File: config.mk
export PLATFORM = ihp-sg13g2
export DESIGN_NAME = snes_pad_responder_flat
export DESIGN_NICKNAME = d
export VERILOG_FILES = /design/src/rtl/snes_pad_responder_if.sv /design/src/rtl/snes_pad_responder.sv /design/src/flat_wrapper.sv
export SDC_FILE = /design/constraint.sdc
export NUM_CORES = 1
export LEC_CHECK = 0
export BUFFER_PORTS_ARGS = -buffer_cell sg13g2_buf_2
export CAP_MARGIN = 20
export CELL_PAD_IN_SITES_DETAIL_PLACEMENT = 0
export CELL_PAD_IN_SITES_GLOBAL_PLACEMENT = 1
export CORE_MARGIN = 20
export CORE_UTILIZATION = 40
export CTS_BUF_LIST = sg13g2_buf_16
export CTS_CLUSTER_SIZE = 4
export DETAILED_ROUTE_END_ITERATION = 12
export PLACE_DENSITY = 0.66
export SYNTH_ARGS = -nofsm -noshare
export SYNTH_HDL_FRONTEND = slang
export SYNTH_SLANG_ARGS = --single-unit
export TNS_END_PERCENT = 30
File: constraint.sdc
create_clock -name clock -period 1.9 [get_ports clock]
set_input_delay 0.38 -clock clock [delete_from_list [all_inputs] [get_ports clock]]
set_output_delay 0.38 -clock clock [all_outputs]
set_load 0.01 [all_outputs]
File: src/rtl/snes_pad_responder_if.sv
// Bus between the SNES pad responder and whatever drives it: host-side serial lines,
// button inputs and frame status. SNES_PAD_TURBO_EN adds the turbo_mask signal.
`timescale 1ns/1ps
interface snes_pad_responder_if;
    logic        data_latch;
    logic        data_clock;
    logic [15:0] buttons_n;
`ifdef SNES_PAD_TURBO_EN
    logic [15:0] turbo_mask;
`endif
    logic        serial_data;
    logic        frame_strobe;
    logic [7:0]  frame_cnt;
    logic        active;

`ifdef SNES_PAD_TURBO_EN
    modport slave (
        input  data_latch, data_clock, buttons_n, turbo_mask,
        output serial_data, frame_strobe, frame_cnt, active
    );
    modport master (
        output data_latch, data_clock, buttons_n, turbo_mask,
        input  serial_data, frame_strobe, frame_cnt, active
    );
`else
    modport slave (
        input  data_latch, data_clock, buttons_n,
        output serial_data, frame_strobe, frame_cnt, active
    );
    modport master (
        output data_latch, data_clock, buttons_n,
        input  serial_data, frame_strobe, frame_cnt, active
    );
`endif
endinterface

File: src/rtl/snes_pad_responder.sv
// Device-side SNES controller emulator: answers host latch/clock with 16 active-low bits.
// Optional turbo masking is enabled by defining SNES_PAD_TURBO_EN.
`timescale 1ns/1ps
module snes_pad_responder #(
    parameter int   SYNC_STAGES    = 2,
    parameter int   TIMEOUT_CYCLES = 200000,
    parameter logic FILL_BIT       = 1'b0
) (
    input  logic                   clock,
    input  logic                   reset,
    snes_pad_responder_if.slave    bus
);

    localparam int TW = $clog2(TIMEOUT_CYCLES) + 1;
    localparam logic [TW-1:0] TMO_LAST = TW'(TIMEOUT_CYCLES - 1);

    typedef enum logic [1:0] {
        S_IDLE,
        S_LATCHED,
        S_SHIFT,
        S_DONE
    } state_t;

    state_t                 state_q;
    logic [SYNC_STAGES-1:0] latch_sync_q;
    logic [SYNC_STAGES-1:0] clk_sync_q;
    logic                   latch_hist_q;
    logic                   clk_hist_q;
    logic [15:0]            shift_q;
    logic [3:0]             bit_cnt_q;
    logic                   serial_q;
    logic                   strobe_q;
    logic [7:0]             frame_cnt_q;
    logic                   active_q;
    logic [TW-1:0]          tmo_q;

    logic        latch_s;
    logic        clk_s;
    logic        latch_fall;
    logic        clk_rise;
    logic        clk_edge;
    logic [15:0] buttons_d;

    assign latch_s    = latch_sync_q[SYNC_STAGES-1];
    assign clk_s      = clk_sync_q[SYNC_STAGES-1];
    assign latch_fall = latch_hist_q & ~latch_s;
    assign clk_rise   = clk_s & ~clk_hist_q;
    assign clk_edge   = clk_s ^ clk_hist_q;

`ifdef SNES_PAD_TURBO_EN
    // Turbo buttons read released on odd frames; parity is taken before the increment.
    assign buttons_d = bus.buttons_n | (bus.turbo_mask & {16{frame_cnt_q[0]}});
`else
    assign buttons_d = bus.buttons_n;
`endif

    always_ff @(posedge clock or posedge reset) begin
        if (reset) begin
            latch_sync_q <= '0;
            clk_sync_q   <= '1;
            latch_hist_q <= 1'b0;
            clk_hist_q   <= 1'b1;
        end else begin
            latch_sync_q <= {latch_sync_q[SYNC_STAGES-2:0], bus.data_latch};
            clk_sync_q   <= {clk_sync_q[SYNC_STAGES-2:0], bus.data_clock};
            latch_hist_q <= latch_s;
            clk_hist_q   <= clk_s;
        end
    end

    always_ff @(posedge clock or posedge reset) begin
        if (reset) begin
            state_q     <= S_IDLE;
            shift_q     <= 16'hFFFF;
            bit_cnt_q   <= 4'd0;
            serial_q    <= 1'b1;
            strobe_q    <= 1'b0;
            frame_cnt_q <= 8'd0;
            active_q    <= 1'b0;
            tmo_q       <= '0;
        end else begin
            strobe_q <= 1'b0;
            // Latch has priority over everything, including a coincident clock edge.
            if (latch_s) begin
                state_q   <= S_LATCHED;
                active_q  <= 1'b1;
                shift_q   <= buttons_d;
                bit_cnt_q <= 4'd0;
                serial_q  <= buttons_d[0];
                tmo_q     <= '0;
            end else begin
                case (state_q)
                    S_IDLE: begin
                        serial_q <= 1'b1;
                        active_q <= 1'b0;
                        tmo_q    <= '0;
                    end
                    S_LATCHED: begin
                        tmo_q <= '0;
                        if (latch_fall) begin
                            state_q     <= S_SHIFT;
                            active_q    <= 1'b1;
                            strobe_q    <= 1'b1;
                            frame_cnt_q <= frame_cnt_q + 8'd1;
                        end
                    end
                    S_SHIFT: begin
                        if (clk_rise) begin
                            shift_q   <= {FILL_BIT, shift_q[15:1]};
                            bit_cnt_q <= bit_cnt_q + 4'd1;
                            tmo_q     <= '0;
                            if (bit_cnt_q == 4'd15) begin
                                state_q  <= S_DONE;
                                active_q <= 1'b0;
                                serial_q <= FILL_BIT;
                            end else begin
                                serial_q <= shift_q[1];
                            end
                        end else if (clk_edge) begin
                            tmo_q <= '0;
                        end else if (tmo_q == TMO_LAST) begin
                            state_q  <= S_IDLE;
                            active_q <= 1'b0;
                            serial_q <= 1'b1;
                            tmo_q    <= '0;
                        end else begin
                            tmo_q <= tmo_q + 1'b1;
                        end
                    end
                    S_DONE: begin
                        serial_q <= FILL_BIT;
                        active_q <= 1'b0;
                        if (clk_edge) begin
                            tmo_q <= '0;
                        end else if (tmo_q == TMO_LAST) begin
                            state_q  <= S_IDLE;
                            serial_q <= 1'b1;
                            tmo_q    <= '0;
                        end else begin
                            tmo_q <= tmo_q + 1'b1;
                        end
                    end
                    default: begin
                        state_q  <= S_IDLE;
                        active_q <= 1'b0;
                        serial_q <= 1'b1;
                        tmo_q    <= '0;
                    end
                endcase
            end
        end
    end

    assign bus.serial_data  = serial_q;
    assign bus.frame_strobe = strobe_q;
    assign bus.frame_cnt    = frame_cnt_q;
    assign bus.active       = active_q;

endmodule

File: src/flat_wrapper.sv
// flat-port wrapper written by rule: the top's interface ports become plain ports
module snes_pad_responder_flat 
#(
    parameter int   SYNC_STAGES    = 2,
    parameter int   TIMEOUT_CYCLES = 200000,
    parameter logic FILL_BIT       = 1'b0
)
  (clock, reset, bus_data_latch, bus_data_clock, bus_buttons_n, bus_serial_data, bus_frame_strobe, bus_frame_cnt, bus_active);
  snes_pad_responder_if bus_i ();
  input  logic clock;
  input  logic reset;
  input wire logic [$bits(bus_i.data_latch)-1:0] bus_data_latch;
  input wire logic [$bits(bus_i.data_clock)-1:0] bus_data_clock;
  input wire logic [$bits(bus_i.buttons_n)-1:0] bus_buttons_n;
  output wire logic [$bits(bus_i.serial_data)-1:0] bus_serial_data;
  output wire logic [$bits(bus_i.frame_strobe)-1:0] bus_frame_strobe;
  output wire logic [$bits(bus_i.frame_cnt)-1:0] bus_frame_cnt;
  output wire logic [$bits(bus_i.active)-1:0] bus_active;
  assign bus_i.data_latch = bus_data_latch;
  assign bus_i.data_clock = bus_data_clock;
  assign bus_i.buttons_n = bus_buttons_n;
  assign bus_serial_data = bus_i.serial_data;
  assign bus_frame_strobe = bus_i.frame_strobe;
  assign bus_frame_cnt = bus_i.frame_cnt;
  assign bus_active = bus_i.active;
  snes_pad_responder #(.SYNC_STAGES(SYNC_STAGES), .TIMEOUT_CYCLES(TIMEOUT_CYCLES), .FILL_BIT(FILL_BIT)) u_core (.clock(clock), .reset(reset), .bus(bus_i));
endmodule
**Word level (Yosys, flattened, before mapping)**

Index checks and enable logic that the tools add are counted.

- Register bits: 58
- Word-level logic and storage cells: 77

- $add $sub $neg: 3
- Equal/unequal tests: 9
- Mux-type cells: 36
- Bitwise logic cells: 5
- Reductions and logical operators: 12

Operator list:

| kind | number |
|---|---|
| two-way mux 19 bit | 4 |
| one-hot mux 19 bit (3 select lines) | 1 |
| two-way mux 16 bit | 3 |
| adder 19 x 1 -> 19 bit (second input constant) | 1 |
| == test 19 x 18 -> 1 bit (second input constant) | 1 |
| two-way mux 1 bit | 16 |
| two-way mux 2 bit | 6 |
| two-way mux 4 bit | 3 |
| AND reduction 3 bit | 3 |
| adder 8 x 1 -> 8 bit (second input constant) | 1 |
| nonzero test 4 bit | 2 |
| one-hot mux 1 bit (3 select lines) | 2 |
| one-hot mux 2 bit (3 select lines) | 1 |
| adder 4 x 1 -> 4 bit (second input constant) | 1 |
| == test 2 bit (second input constant) | 2 |
| == test 4 bit (second input constant) | 1 |
| inequality test 4 x 1 -> 1 bit (second input constant) | 1 |
| inequality test 4 x 2 -> 1 bit (second input constant) | 1 |
| inequality test 4 x 3 -> 1 bit (second input constant) | 1 |
| AND reduction 4 bit | 1 |
| nonzero test 2 bit | 2 |
| OR reduction 2 bit | 2 |
| inequality test 3 x 1 -> 1 bit (second input constant) | 1 |
| AND 1 bit | 2 |
| 5 further kinds | 6 |

**Logic depth before layout (Yosys ltp)**

Gate-level depths: netlist of run 1.

- Depth in word-level cells: 6
- Depth in mapped cells: 6
- Mapped depth without buffers: 5

**Worst setup path before layout of run 1**

No wires, ideal clock.

- Path kind: flip-flop to flip-flop
- Start: register u_core.tmo_q[0]
- End: register u_core.tmo_q[18]
- Arrival time: 1.004 ns
- Setup slack: 0.775 ns
- Cell stages (with the launch flop): 7
- Buffers on the path: 1
- Cell sequence: dfrbpq_1 nand4_1 buf_4 nor4_2 nand4_1 xor2_1 nor2_1

- Cells in the longest elaborated chain, start to end: 6

RTL lines:

| element | RTL line | text |
|---|---|---|
| start: declaration | snes_pad_responder.sv:35 | `logic [TW-1:0] tmo_q;` |
| start signal: assignment | snes_pad_responder.sv:127 | `tmo_q <= tmo_q + 1'b1;` |
| start signal: assignment | snes_pad_responder.sv:140 | `tmo_q <= tmo_q + 1'b1;` |
| adder 19 x 1 -> 19 bit or == test 19 x 18 -> 1 bit (tied branches) | - |  |
| two-way mux 19 bit (*) | snes_pad_responder.sv:121, snes_pad_responder.sv:135 |  |
| two-way mux 19 bit (*) | snes_pad_responder.sv:133 | `if (clk_edge) begin` |
| two-way mux 19 bit | snes_pad_responder.sv:108 | `if (clk_rise) begin` |
| one-hot mux 19 bit (3 select lines) (*) | snes_pad_responder.sv:92 | `case (state_q)` |
| two-way mux 19 bit (*) | snes_pad_responder.sv:84 | `if (latch_s) begin` |

Every way passes the cells marked *; elsewhere a longest branch is shown, timed or not.
A chain may end at the register's enable or synchronous reset.

**Final worst setup path of run 1**

Ends and elaborated chain as after synthesis.

==> impl_metrics.py, run 1 <==
metrics = {
    "routing": {
        "totalWireLength_mm": 7.06,
        "detail-route-antenna-nets": 0,
        "wl_per_cell_um": 22.3,
        "first_iter_violations": 52,
        "route.vias.total": 1834,
        "via_per_inst": 5.79,
        "drc_errors": 0,
        "dr.pass1.iters": 4,
    },
    "timing": {
        "rsz0062_at_grt": "no",
        "skew_ns": 0.00285,
        "maxSlewHeadroom": 0.842,
        "slew_violations": 0,
        "finalSetupViolations": 0,
        "drv_fanout": 1,
        "fmax_mhz": 691,
        "fin_setup_tns_ns": 0,
        "layout_setup_ws_ns": 0.452,
        "hold_slack_ns": 0.195,
        "min_period_ns": 1.45,
        "final-hold-violation-count": 0,
        "finalCritPeriodShare": 0.762,
        "worst_pin_slew_ns": 0.396,
    },
    "synthesis": {
        "avgSynthCellArea_um2": 18.9,
        "synthFlopType": "dfrbpq_1",
        "ys_types": 26,
        "ys_ff_latch": 57,
        "synth_warnings": 1,
        "syn-instance-count": 254,
        "synth_fp_nets": 274,
        "syn_area_um2": 4800,
        "ys_seq_area_frac": 0.582,
    },
    "cts": {
        "postCtsSetupBuffers": 0,
        "clock_path_buffers": 2,
        "cts_sinks": 57,
        "cts_tree": "built",
        "clk_pin_slew_ns": 0.02,
        "cts-buffers-inserted": 17,
        "cts_root_buffer": "buf_16",
        "postCtsHoldBufs": 0,
        "cts_resized": 0,
        "clock_latency_ns": 0.21,
        "htree_num_levels": 4,
    },
    "critical_path": {
        "worst_path_most_repeated_cell": "nand4_1",
        "cp-start-kind": "flip-flop",
        "cp_cell_sequence": "nand4_1 -> nor4_2 -> nand4_1 -> xor2_1 -> nor2_1",
        "cpPeakStageDelay_ns": 0.38,
        "critPathSlowestCell": "nand4_1",
        "path_buf_inv": 0,
        "cp.arrival_ns": 1.53,
        "crit_family": "simple AND/OR/NAND/NOR gates",
        "cp_data_required_time_ns": 1.99,
        "critical_path_class": "flip-flop to flip-flop",
        "crit_path_max_fanout": 7,
        "end_kind": "flip-flop",
    },
    "die": {
        "die_area_um2": 22400,
        "initial_core_util": 0.416,
        "rows": 28,
        "core_um2": 11500,
        "fp.dieH_um": 150,
        "ios": 31,
        "die_x_um": 150,
        "taps": 0,
    },
    "global_routing": {
        "grt_pass1_wl_mm": 11.6,
        "grt_pass1_vias": 1998,
        "gr-total-overflow": 0,
        "grt_antenna_before_repair": 0,
        "grt_max_degree": 17,
        "grt_util_all_layers": 0.0481,
    },
    "placed_design": {
        "place_ws_ns": 0.464,
        "place_inst": 293,
        "port_buffers": 30,
        "hpwl_mm": 5.15,
        "globalplace.congestion": 0.508,
    },
    "final_layout": {
        "layout_common_cells": "dfrbpq_1, nor2_1, buf_2",
        "mostFrequentLayoutCell": "dfrbpq_1",
        "antenna_cells": 0,
        "drive_above_1_share": 0.158,
        "nets": 332,
        "final_core_util": 0.514,
        "final_cells": 317,
        "syn_to_final_growth_pct": 23.6,
    },
    "run_status": {
        "violations": "fanout limit",
        "outcome": "complete, but fails checks",
    },
    "min_path": {
        "hp-class": "flip-flop to flip-flop",
    },
    "power": {
        "total_leakage_power_nw": 393,
        "vdd_drop_max_uv": 11300,
        "cellPowerDensity_nw_per_um2": 628,
    },
    "flow_run": {
        "maxCapViolCount": 0,
    },
}
==> path summary, 6_finish.rpt <==
kind | cells past startpoint | from | slack [ns] | endpoint
max | 5 | u_core.tmo_q[0]$_DFF_PP0_ | 0.45 | u_core.tmo_q[18]$_DFF_PP0_
min | 0 | u_core.clk_sync_q[0]$_DFF_PP1_ | 0.20 | u_core.clk_sync_q[1]$_DFF_PP1_
max reg2reg | 5 | u_core.tmo_q[0]$_DFF_PP0_ | 0.45 | u_core.tmo_q[18]$_DFF_PP0_
min reg2reg | 0 | u_core.clk_sync_q[0]$_DFF_PP1_ | 0.20 | u_core.clk_sync_q[1]$_DFF_PP1_
max in group asynchronous | 4 | reset | 0.98 | u_core.tmo_q[11]$_DFF_PP0_
min in group asynchronous | 2 | reset | 0.45 | u_core.shift_q[15]$_DFFE_PP1P_
==> power by group <==
part	internal, mW	total, mW	switching, mW
combinational	0.0992	0.194	0.0947
sequential	1.73	1.78	0.0504
clock	1.30	1.75	0.452
total	3.13	3.72	0.597
==> state kept, by name, indices dropped and copies added (netlist names) <==
name and flops:
u_core.state_q 2, u_core.clk_hist_q 1, u_core.latch_hist_q 1, u_core.bus.active 1, u_core.bus.frame_strobe 1, u_core.bus.serial_data 1
u_core.bus.frame_cnt 8, u_core.tmo_q 19, u_core.latch_sync_q 2, u_core.bit_cnt_q 4, u_core.shift_q 15, u_core.clk_sync_q 2
==> per-stage QoR <==
stage,power [mW],cell area (um^2)
floorplan,1.90,4800
global placement,1.99,5120
detailed placement,1.99,5120
CTS,3.75,5930
global route,3.83,5930
finish,3.72,5930
==> worst reg2reg max path: stages, from the launching register on <==
cell and delay [ns]:
dfrbpq_1 0.22, nand4_1 0.38, nor4_2 0.35, nand4_1 0.20, xor2_1 0.13, nor2_1 0.06
==> cell type report <==
type | instances | area, um^2
fill | 636 | 5600
sequential | 57 | 2790
multi-input combinational | 180 | 1880
clock buffer | 17 | 771
timing repair buffer | 49 | 412
clock inverter | 7 | 38.1
inverter | 7 | 38.1
==> metal layers <==
layer   up-vias  routed length, um  global-route usage
Metal1     1022                  -                   -
Metal2      806               3580               0.113
Metal3        6               3420              0.0825
Metal4        0                 57                   0
Metal5        -                  0                   0
==> cells in the mapped netlist (all sizes together) (4+ instances only) <==
master / instances / area share
a21oi: 20 / 0.038
buf: 10 / 0.018
dfrbpq: 57 / 0.58
inv: 7 / 0.0079
mux2: 14 / 0.053
nand2: 16 / 0.024
nand2b: 4 / 0.0076
nand3: 10 / 0.019
nand4: 8 / 0.018
nor2: 44 / 0.067
nor2b: 4 / 0.0076
nor3: 7 / 0.015
nor4: 5 / 0.014
o21ai: 6 / 0.011
xnor2: 13 / 0.039
xor2: 18 / 0.054
==> cell families after synthesis <==
logic type	synth area share
compound gates	0.0518
simple gates	0.194
xor+xnor	0.0938
mux	0.0529
buf+inv	0.0261
flops	0.582
No activity file was read; power rests on OpenSTA's default activity.
==> run 2, diff against run 1 <==
--- a/config.mk
+++ b/config.mk
@@ -14,7 +14,7 @@
 export CTS_BUF_LIST = sg13g2_buf_16
 export CTS_CLUSTER_SIZE = 4
 export DETAILED_ROUTE_END_ITERATION = 12
-export PLACE_DENSITY = 0.66
+export PLACE_DENSITY = 0.69
 export SYNTH_ARGS = -nofsm -noshare
 export SYNTH_HDL_FRONTEND = slang
 export SYNTH_SLANG_ARGS = --single-unit
==> constraint.sdc (replaced) <==
create_clock -name clock -period 1.2 [get_ports clock]
set_input_delay 0.24 -clock clock [delete_from_list [all_inputs] [get_ports clock]]
set_output_delay 0.24 -clock clock [all_outputs]
set_load 0.01 [all_outputs]
==> run 2 against run 1 <==
  * The run still ends with fanout limit unresolved
  * Final cell count increased by 5.4%
  * Combinational power increased by 67%
  * Via count increased by 3.7%
  * Setup slack got worse by 0.38 ns
  * Flip-flop and latch count unchanged
  * Final area increased by 3.5%
  * Worst hold slack got worse by 0.068 ns
  * Wire length increased by 5.5%
  * Utilization increased by 1.8 points
  * Critical path type unchanged
  * Die area unchanged
  * Largest power group unchanged
==> impl_metrics.py, run 2 (synthesized netlist as in run 1, its figures left out) <==
metrics = {
    "final_layout": {
        "syn_to_final_growth_pct": 27.9,
        "antenna_cells": 0,
        "mostFrequentLayoutCell": "dfrbpq_1",
        "final_core_util": 0.532,
        "layout_common_cells": "dfrbpq_1, nor2_1, buf_2",
        "drive_above_1_share": 0.195,
        "largest_reg_flops": 19,
        "final_area_um2": 6140,
        "nets": 349,
        "largest_register": "u_core.tmo_q",
    },
    "critical_path": {
        "cp_cell_sequence": "nand4_1 -> buf_4 -> nor4_2 -> buf_1 -> nand2_1 -> xor2_1 -> nor2_1",
        "r2r_end": "u_core.tmo_q[14]$_DFF_PP0_",
        "timing.rr.start": "u_core.tmo_q[3]$_DFF_PP0_",
        "cp.arrival_ns": 1.22,
        "critical_path_class": "flip-flop to flip-flop",
        "cp_data_required_time_ns": 1.29,
        "critPathSlowestCell": "nor4_2",
        "cp-start-kind": "flip-flop",
        "crit_path_max_fanout": 7,
        "cp-startpoint": "u_core.tmo_q[3]$_DFF_PP0_",
        "ff2ff_setup_slack_ns": 0.07,
        "cpPeakStageDelay_ns": 0.22,
        "end_kind": "flip-flop",
        "worstRegToRegCells": 7,
    },
    "die": {
        "die_x_um": 150,
        "die_area_um2": 22400,
        "ios": 31,
        "taps": 0,
        "initial_core_util": 0.416,
        "fp.dieH_um": 150,
        "core_um2": 11500,
        "rows": 28,
    },
    "routing": {
        "route.vias.total": 1901,
        "detail-route-antenna-nets": 0,
        "wl_per_cell_um": 22.3,
        "drc_errors": 0,
        "dr.pass1.iters": 4,
        "first_iter_violations": 57,
        "totalWireLength_mm": 7.45,
        "via_per_inst": 5.69,
    },
    "placed_design": {
        "globalplace.congestion": 0.511,
        "port_buffers": 30,
        "postPlaceCellArea_um2": 5270,
        "hpwl_mm": 5.42,
    },
    "global_routing": {
        "grt_max_degree": 17,
        "grt_pass1_vias": 2102,
        "grtUsagemetal2": 0.118,
        "gr-total-overflow": 0,
        "busiest_layer": "Metal2",
        "grt_util_all_layers": 0.0500,
        "use_metal3": 0.0855,
        "grt_pass1_wl_mm": 12.3,
        "grt_antenna_before_repair": 0,
        "metal4_usage": 0,
    },
    "min_path": {
        "min_to": "u_core.latch_sync_q[0]$_DFF_PP0_",
        "min_from": "bus_data_latch",
        "hp-class": "input pin to flip-flop",
        "hold_depth": 1,
    },
    "power": {
        "p_clk_frac": 0.470,
        "cellPowerDensity_nw_per_um2": 966,
        "total_leakage_power_nw": 379,
        "total_power_mw": 5.93,
        "switching_share": 0.163,
        "switchingPower_mw": 0.969,
        "share_seq_of_total_power": 0.475,
        "vdd_drop_max_uv": 16600,
        "power_frac_comb": 0.055,
        "power.internal_mw": 4.96,
    },
    "timing": {
        "skew_ns": 0.00630,
        "worst_pin_slew_ns": 0.257,
        "fmax_mhz": 888,
        "min_period_ns": 1.13,
        "rsz0062_at_grt": "yes",
        "final-hold-violation-count": 0,
        "finalCritPeriodShare": 0.938,
        "drv_fanout": 1,
        "finalSetupViolations": 0,
        "slew_violations": 0,
        "maxSlewHeadroom": 0.898,
    },
    "cts": {
        "cts-buffers-inserted": 17,
        "clock_latency_ns": 0.21,
        "htree_num_levels": 4,
        "clock_path_buffers": 2,
        "cts_tree": "built",
        "cts_root_buffer": "buf_16",
        "cts_sinks": 57,
        "clk_pin_slew_ns": 0.02,
    },
    "flow_run": {
        "maxCapViolCount": 0,
    },
    "run_status": {
        "outcome": "complete, but fails checks",
        "violations": "fanout limit",
    },
}
-- run 2: cell count changes in the layout (fill, tap and decap cells not counted), sizes merged --
cell  previous run  this run
buf             66        83
-- run 2: per-layer routing --
metal	up-vias	routed length, um
Metal2	838	3970
Metal3	12	3460
Metal4	0	24
Metal5	-	0
Metal1	1051	-
-- run 2: power by group through the flow --
stage / clock (mW) / sequential (mW) / combinational [mW]
floorplan: 0 / 2.83 / 0.173
global route: 2.91 / 2.83 / 0.366
CTS: 2.83 / 2.82 / 0.332
detailed placement: 0 / 2.84 / 0.328
global placement: 0 / 2.83 / 0.328
finish: 2.79 / 2.82 / 0.324
-- run 2: critical path: cells and delay by family (launching register included) --
family,cells,cell delay (ns)
xor+xnor,1,0.10
buf+inv,2,0.26
simple gates,4,0.46
flops,1,0.18
-- run 2: worst max-delay path by stage --
stage and end:
5_1_grt u_core.tmo_q[14]$_DFF_PP0_, 2_1_floorplan u_core.tmo_q[18]$_DFF_PP0_, 3_3_place_gp u_core.tmo_q[10]$_DFF_PP0_, 6_report u_core.tmo_q[14]$_DFF_PP0_
4_1_cts u_core.tmo_q[16]$_DFF_PP0_, 3_5_place_dp u_core.tmo_q[8]$_DFF_PP0_
-- run 2: repair_timing --
action | 4_1_cts | 5_1_grt
setup buffers | 0 | 5
hold buffers | 0 | 0
setup endpoints to repair | 0 | 21
resized for setup | 0 | 7
-- run 2: stage by stage --
stage / setup TNS [ns] / setup slack (ns) / hold slack, ns / cells
after detailed placement: 0 / 0.0280 / 0.184 / 305
after global placement: 0 / 0.0499 / 0.185 / 305
after floorplan: 0 / 0.0746 / 0.184 / 254
after CTS: 0 / 0.0340 / 0.124 / 329
after global routing: -0.0444 / -0.0124 / 0.120 / 334
final: 0 / 0.0740 / 0.128 / 334
-- run 2: cell type report --
class	count	area, um^2
fillers	642	5390
repair buffers	66	595
multi-input cells	180	1900
flip-flops and latches	57	2800
clock inverters	7	38.1
inverters	7	39.9
clock buffers	17	771
==> run 3, diff against run 2 <==
--- a/config.mk
+++ b/config.mk
@@ -5,7 +5,6 @@
 export SDC_FILE = /design/constraint.sdc
 export NUM_CORES = 1
 export LEC_CHECK = 0
-export BUFFER_PORTS_ARGS = -buffer_cell sg13g2_buf_2
 export CAP_MARGIN = 20
 export CELL_PAD_IN_SITES_DETAIL_PLACEMENT = 0
 export CELL_PAD_IN_SITES_GLOBAL_PLACEMENT = 1
@@ -14,7 +13,8 @@
 export CTS_BUF_LIST = sg13g2_buf_16
 export CTS_CLUSTER_SIZE = 4
 export DETAILED_ROUTE_END_ITERATION = 12
-export PLACE_DENSITY = 0.69
+export DONT_BUFFER_PORTS = 1
+export PLACE_DENSITY = 0.65
 export SYNTH_ARGS = -nofsm -noshare
 export SYNTH_HDL_FRONTEND = slang
 export SYNTH_SLANG_ARGS = --single-unit
==> run 3 against run 2 <==
  * The flow still finishes with violations (fanout limit)
  * Utilization fell by 2.1 points
  * Critical path depth unchanged
  * Wire length shrank 3.6%
  * First-iteration DRC count fell by 5.3%
  * Combinational power is 18% lower
  * Clock skew is 0.0022 ns lower
  * Final cell count shrank 6.9%
  * Register-to-register slack worse by 0.03 ns
  * Final area down 3.9%
  * Via count shrank 6.3%
  * Sequential power barely moved
  * Maximum frequency is 2.2% lower
==> impl_metrics.py, run 3 (synthesized netlist as in run 1, its figures left out) <==
metrics = {
    "run_status": {
        "outcome": "complete, but fails checks",
        "violations": "fanout limit",
    },
    "routing": {
        "detail-route-antenna-nets": 0,
        "drc_errors": 0,
        "wl_per_cell_um": 23.1,
        "via_per_inst": 5.73,
        "routed-wl-metal3_mm": 3.47,
        "wl_metal2_mm": 3.66,
        "first_iter_violations": 54,
        "totalWireLength_mm": 7.18,
        "wl_metal4_um": 46,
        "dr.pass1.iters": 4,
        "route.vias.total": 1781,
    },
    "critical_path": {
        "crit_path_max_fanout": 4,
        "critical_path_class": "flip-flop to flip-flop",
        "cp-start-kind": "flip-flop",
        "cp_data_required_time_ns": 1.29,
        "cp.arrival_ns": 1.24,
        "end_kind": "flip-flop",
        "ff2ff_setup_slack_ns": 0.05,
    },
    "final_layout": {
        "antenna_cells": 0,
        "syn_to_final_growth_pct": 22.9,
        "nets": 326,
        "largest_register": "u_core.tmo_q",
        "largest_reg_flops": 19,
        "layout_common_cells": "dfrbpq_1, nor2_1, buf_1",
        "drive_above_1_share": 0.0900,
        "mostFrequentLayoutCell": "dfrbpq_1",
    },
    "global_routing": {
        "grt_pass1_vias": 1934,
        "gr-total-overflow": 0,
        "grt_max_degree": 17,
        "grt_pass1_wl_mm": 11.6,
        "grt_util_all_layers": 0.0490,
        "grt_antenna_before_repair": 0,
    },
    "timing": {
        "rsz0062_at_grt": "yes",
        "fmax_mhz": 868,
        "fin_setup_tns_ns": 0,
        "drv_fanout": 1,
        "maxSlewHeadroom": 0.886,
        "finalSetupViolations": 0,
        "layout_setup_ws_ns": 0.0482,
        "worst_pin_slew_ns": 0.285,
        "slew_violations": 0,
        "finalCritPeriodShare": 0.960,
        "min_period_ns": 1.15,
        "skew_ns": 0.00407,
        "final-hold-violation-count": 0,
    },
    "cts": {
        "cts_root_buffer": "buf_16",
        "cts_tree": "built",
        "htree_num_levels": 4,
        "cts-buffers-inserted": 17,
        "postCtsHoldBufs": 0,
        "clock_path_buffers": 2,
        "clock_latency_ns": 0.21,
        "clk_pin_slew_ns": 0.02,
        "cts_sinks": 57,
    },
    "die": {
        "ios": 31,
        "rows": 28,
        "taps": 0,
        "fp.dieH_um": 150,
        "core_um2": 11500,
        "die_x_um": 150,
        "die_area_um2": 22400,
        "initial_core_util": 0.416,
    },
    "power": {
        "total_leakage_power_nw": 394,
        "cellPowerDensity_nw_per_um2": 993,
        "vdd_drop_max_uv": 12300,
    },
    "placed_design": {
        "hpwl_mm": 5.26,
        "port_buffers": 0,
        "globalplace.congestion": 0.507,
        "place_ws_ns": 0.0365,
    },
    "flow_run": {
        "maxCapViolCount": 0,
    },
    "min_path": {
        "hp-class": "input pin to flip-flop",
    },
}
run 3: cell types whose count changed in the layout (fill, tap and decap cells not counted), sizes merged:
cell and delta:
buf -23
run 3: final cells by class:
type                       count  area, um^2
sequential                    57        2790
timing repair buffer          43         376
inverter                       7        39.9
clock buffer                  17         771
clock inverter                 7        38.1
fill                         637        5630
multi-input combinational    180        1880
run 3: path summary, 6_finish.rpt:
check,startpoint,to,depth (start not counted)
min,bus_data_latch,u_core.latch_sync_q[0]$_DFF_PP0_,0
min in group asynchronous,reset,u_core.latch_sync_q[0]$_DFF_PP0_,1
max in group asynchronous,reset,u_core.shift_q[7]$_DFFE_PP1P_,3
max,u_core.tmo_q[0]$_DFF_PP0_,u_core.bus.serial_data$_DFFE_PP1P_,7
min reg2reg,u_core.clk_sync_q[0]$_DFF_PP1_,u_core.clk_sync_q[1]$_DFF_PP1_,0
max reg2reg,u_core.tmo_q[0]$_DFF_PP0_,u_core.bus.serial_data$_DFFE_PP1P_,7
run 3: timing repair:
action,4_1_cts,5_1_grt
gates resized for setup,0,1
setup buffers,0,3
setup endpoints to repair,0,24
run 3: metrics by stage:
stage          utilization  hold slack [ns]  std cells  power (mW)  area [um^2]
2_1_floorplan            -            0.184        254        3.01         4800
3_3_place_gp         0.438            0.186        284        3.11         5050
3_5_place_dp         0.438            0.185        284        3.11         5050
4_1_cts              0.508           0.0455        308        5.92         5860
5_1_grt              0.511           0.0418        311        6.05         5900
6_report             0.511           0.0595        311        5.86         5900
run 3: power breakdown:
group	switching, mW	internal [mW]
combinational	0.144	0.121
clock	0.721	2.05
sequential	0.0805	2.74
run 3: worst max-delay path, stage by stage, from the launching register on:
cell and delay, ns:
dfrbpq_1 0.18, nand4_1 0.11, buf_2 0.11, nor4_1 0.22, nand2_1 0.11, buf_1 0.11
o21ai_1 0.10, nand3_1 0.09
run 3: metal layers:
layer | track usage | up-vias | share of wire
Metal5 | 0 | - | 0
Metal4 | 0 | 0 | 0.0064
Metal3 | 0.0866 | 12 | 0.48
Metal2 | 0.112 | 756 | 0.51
Metal1 | - | 1013 | -
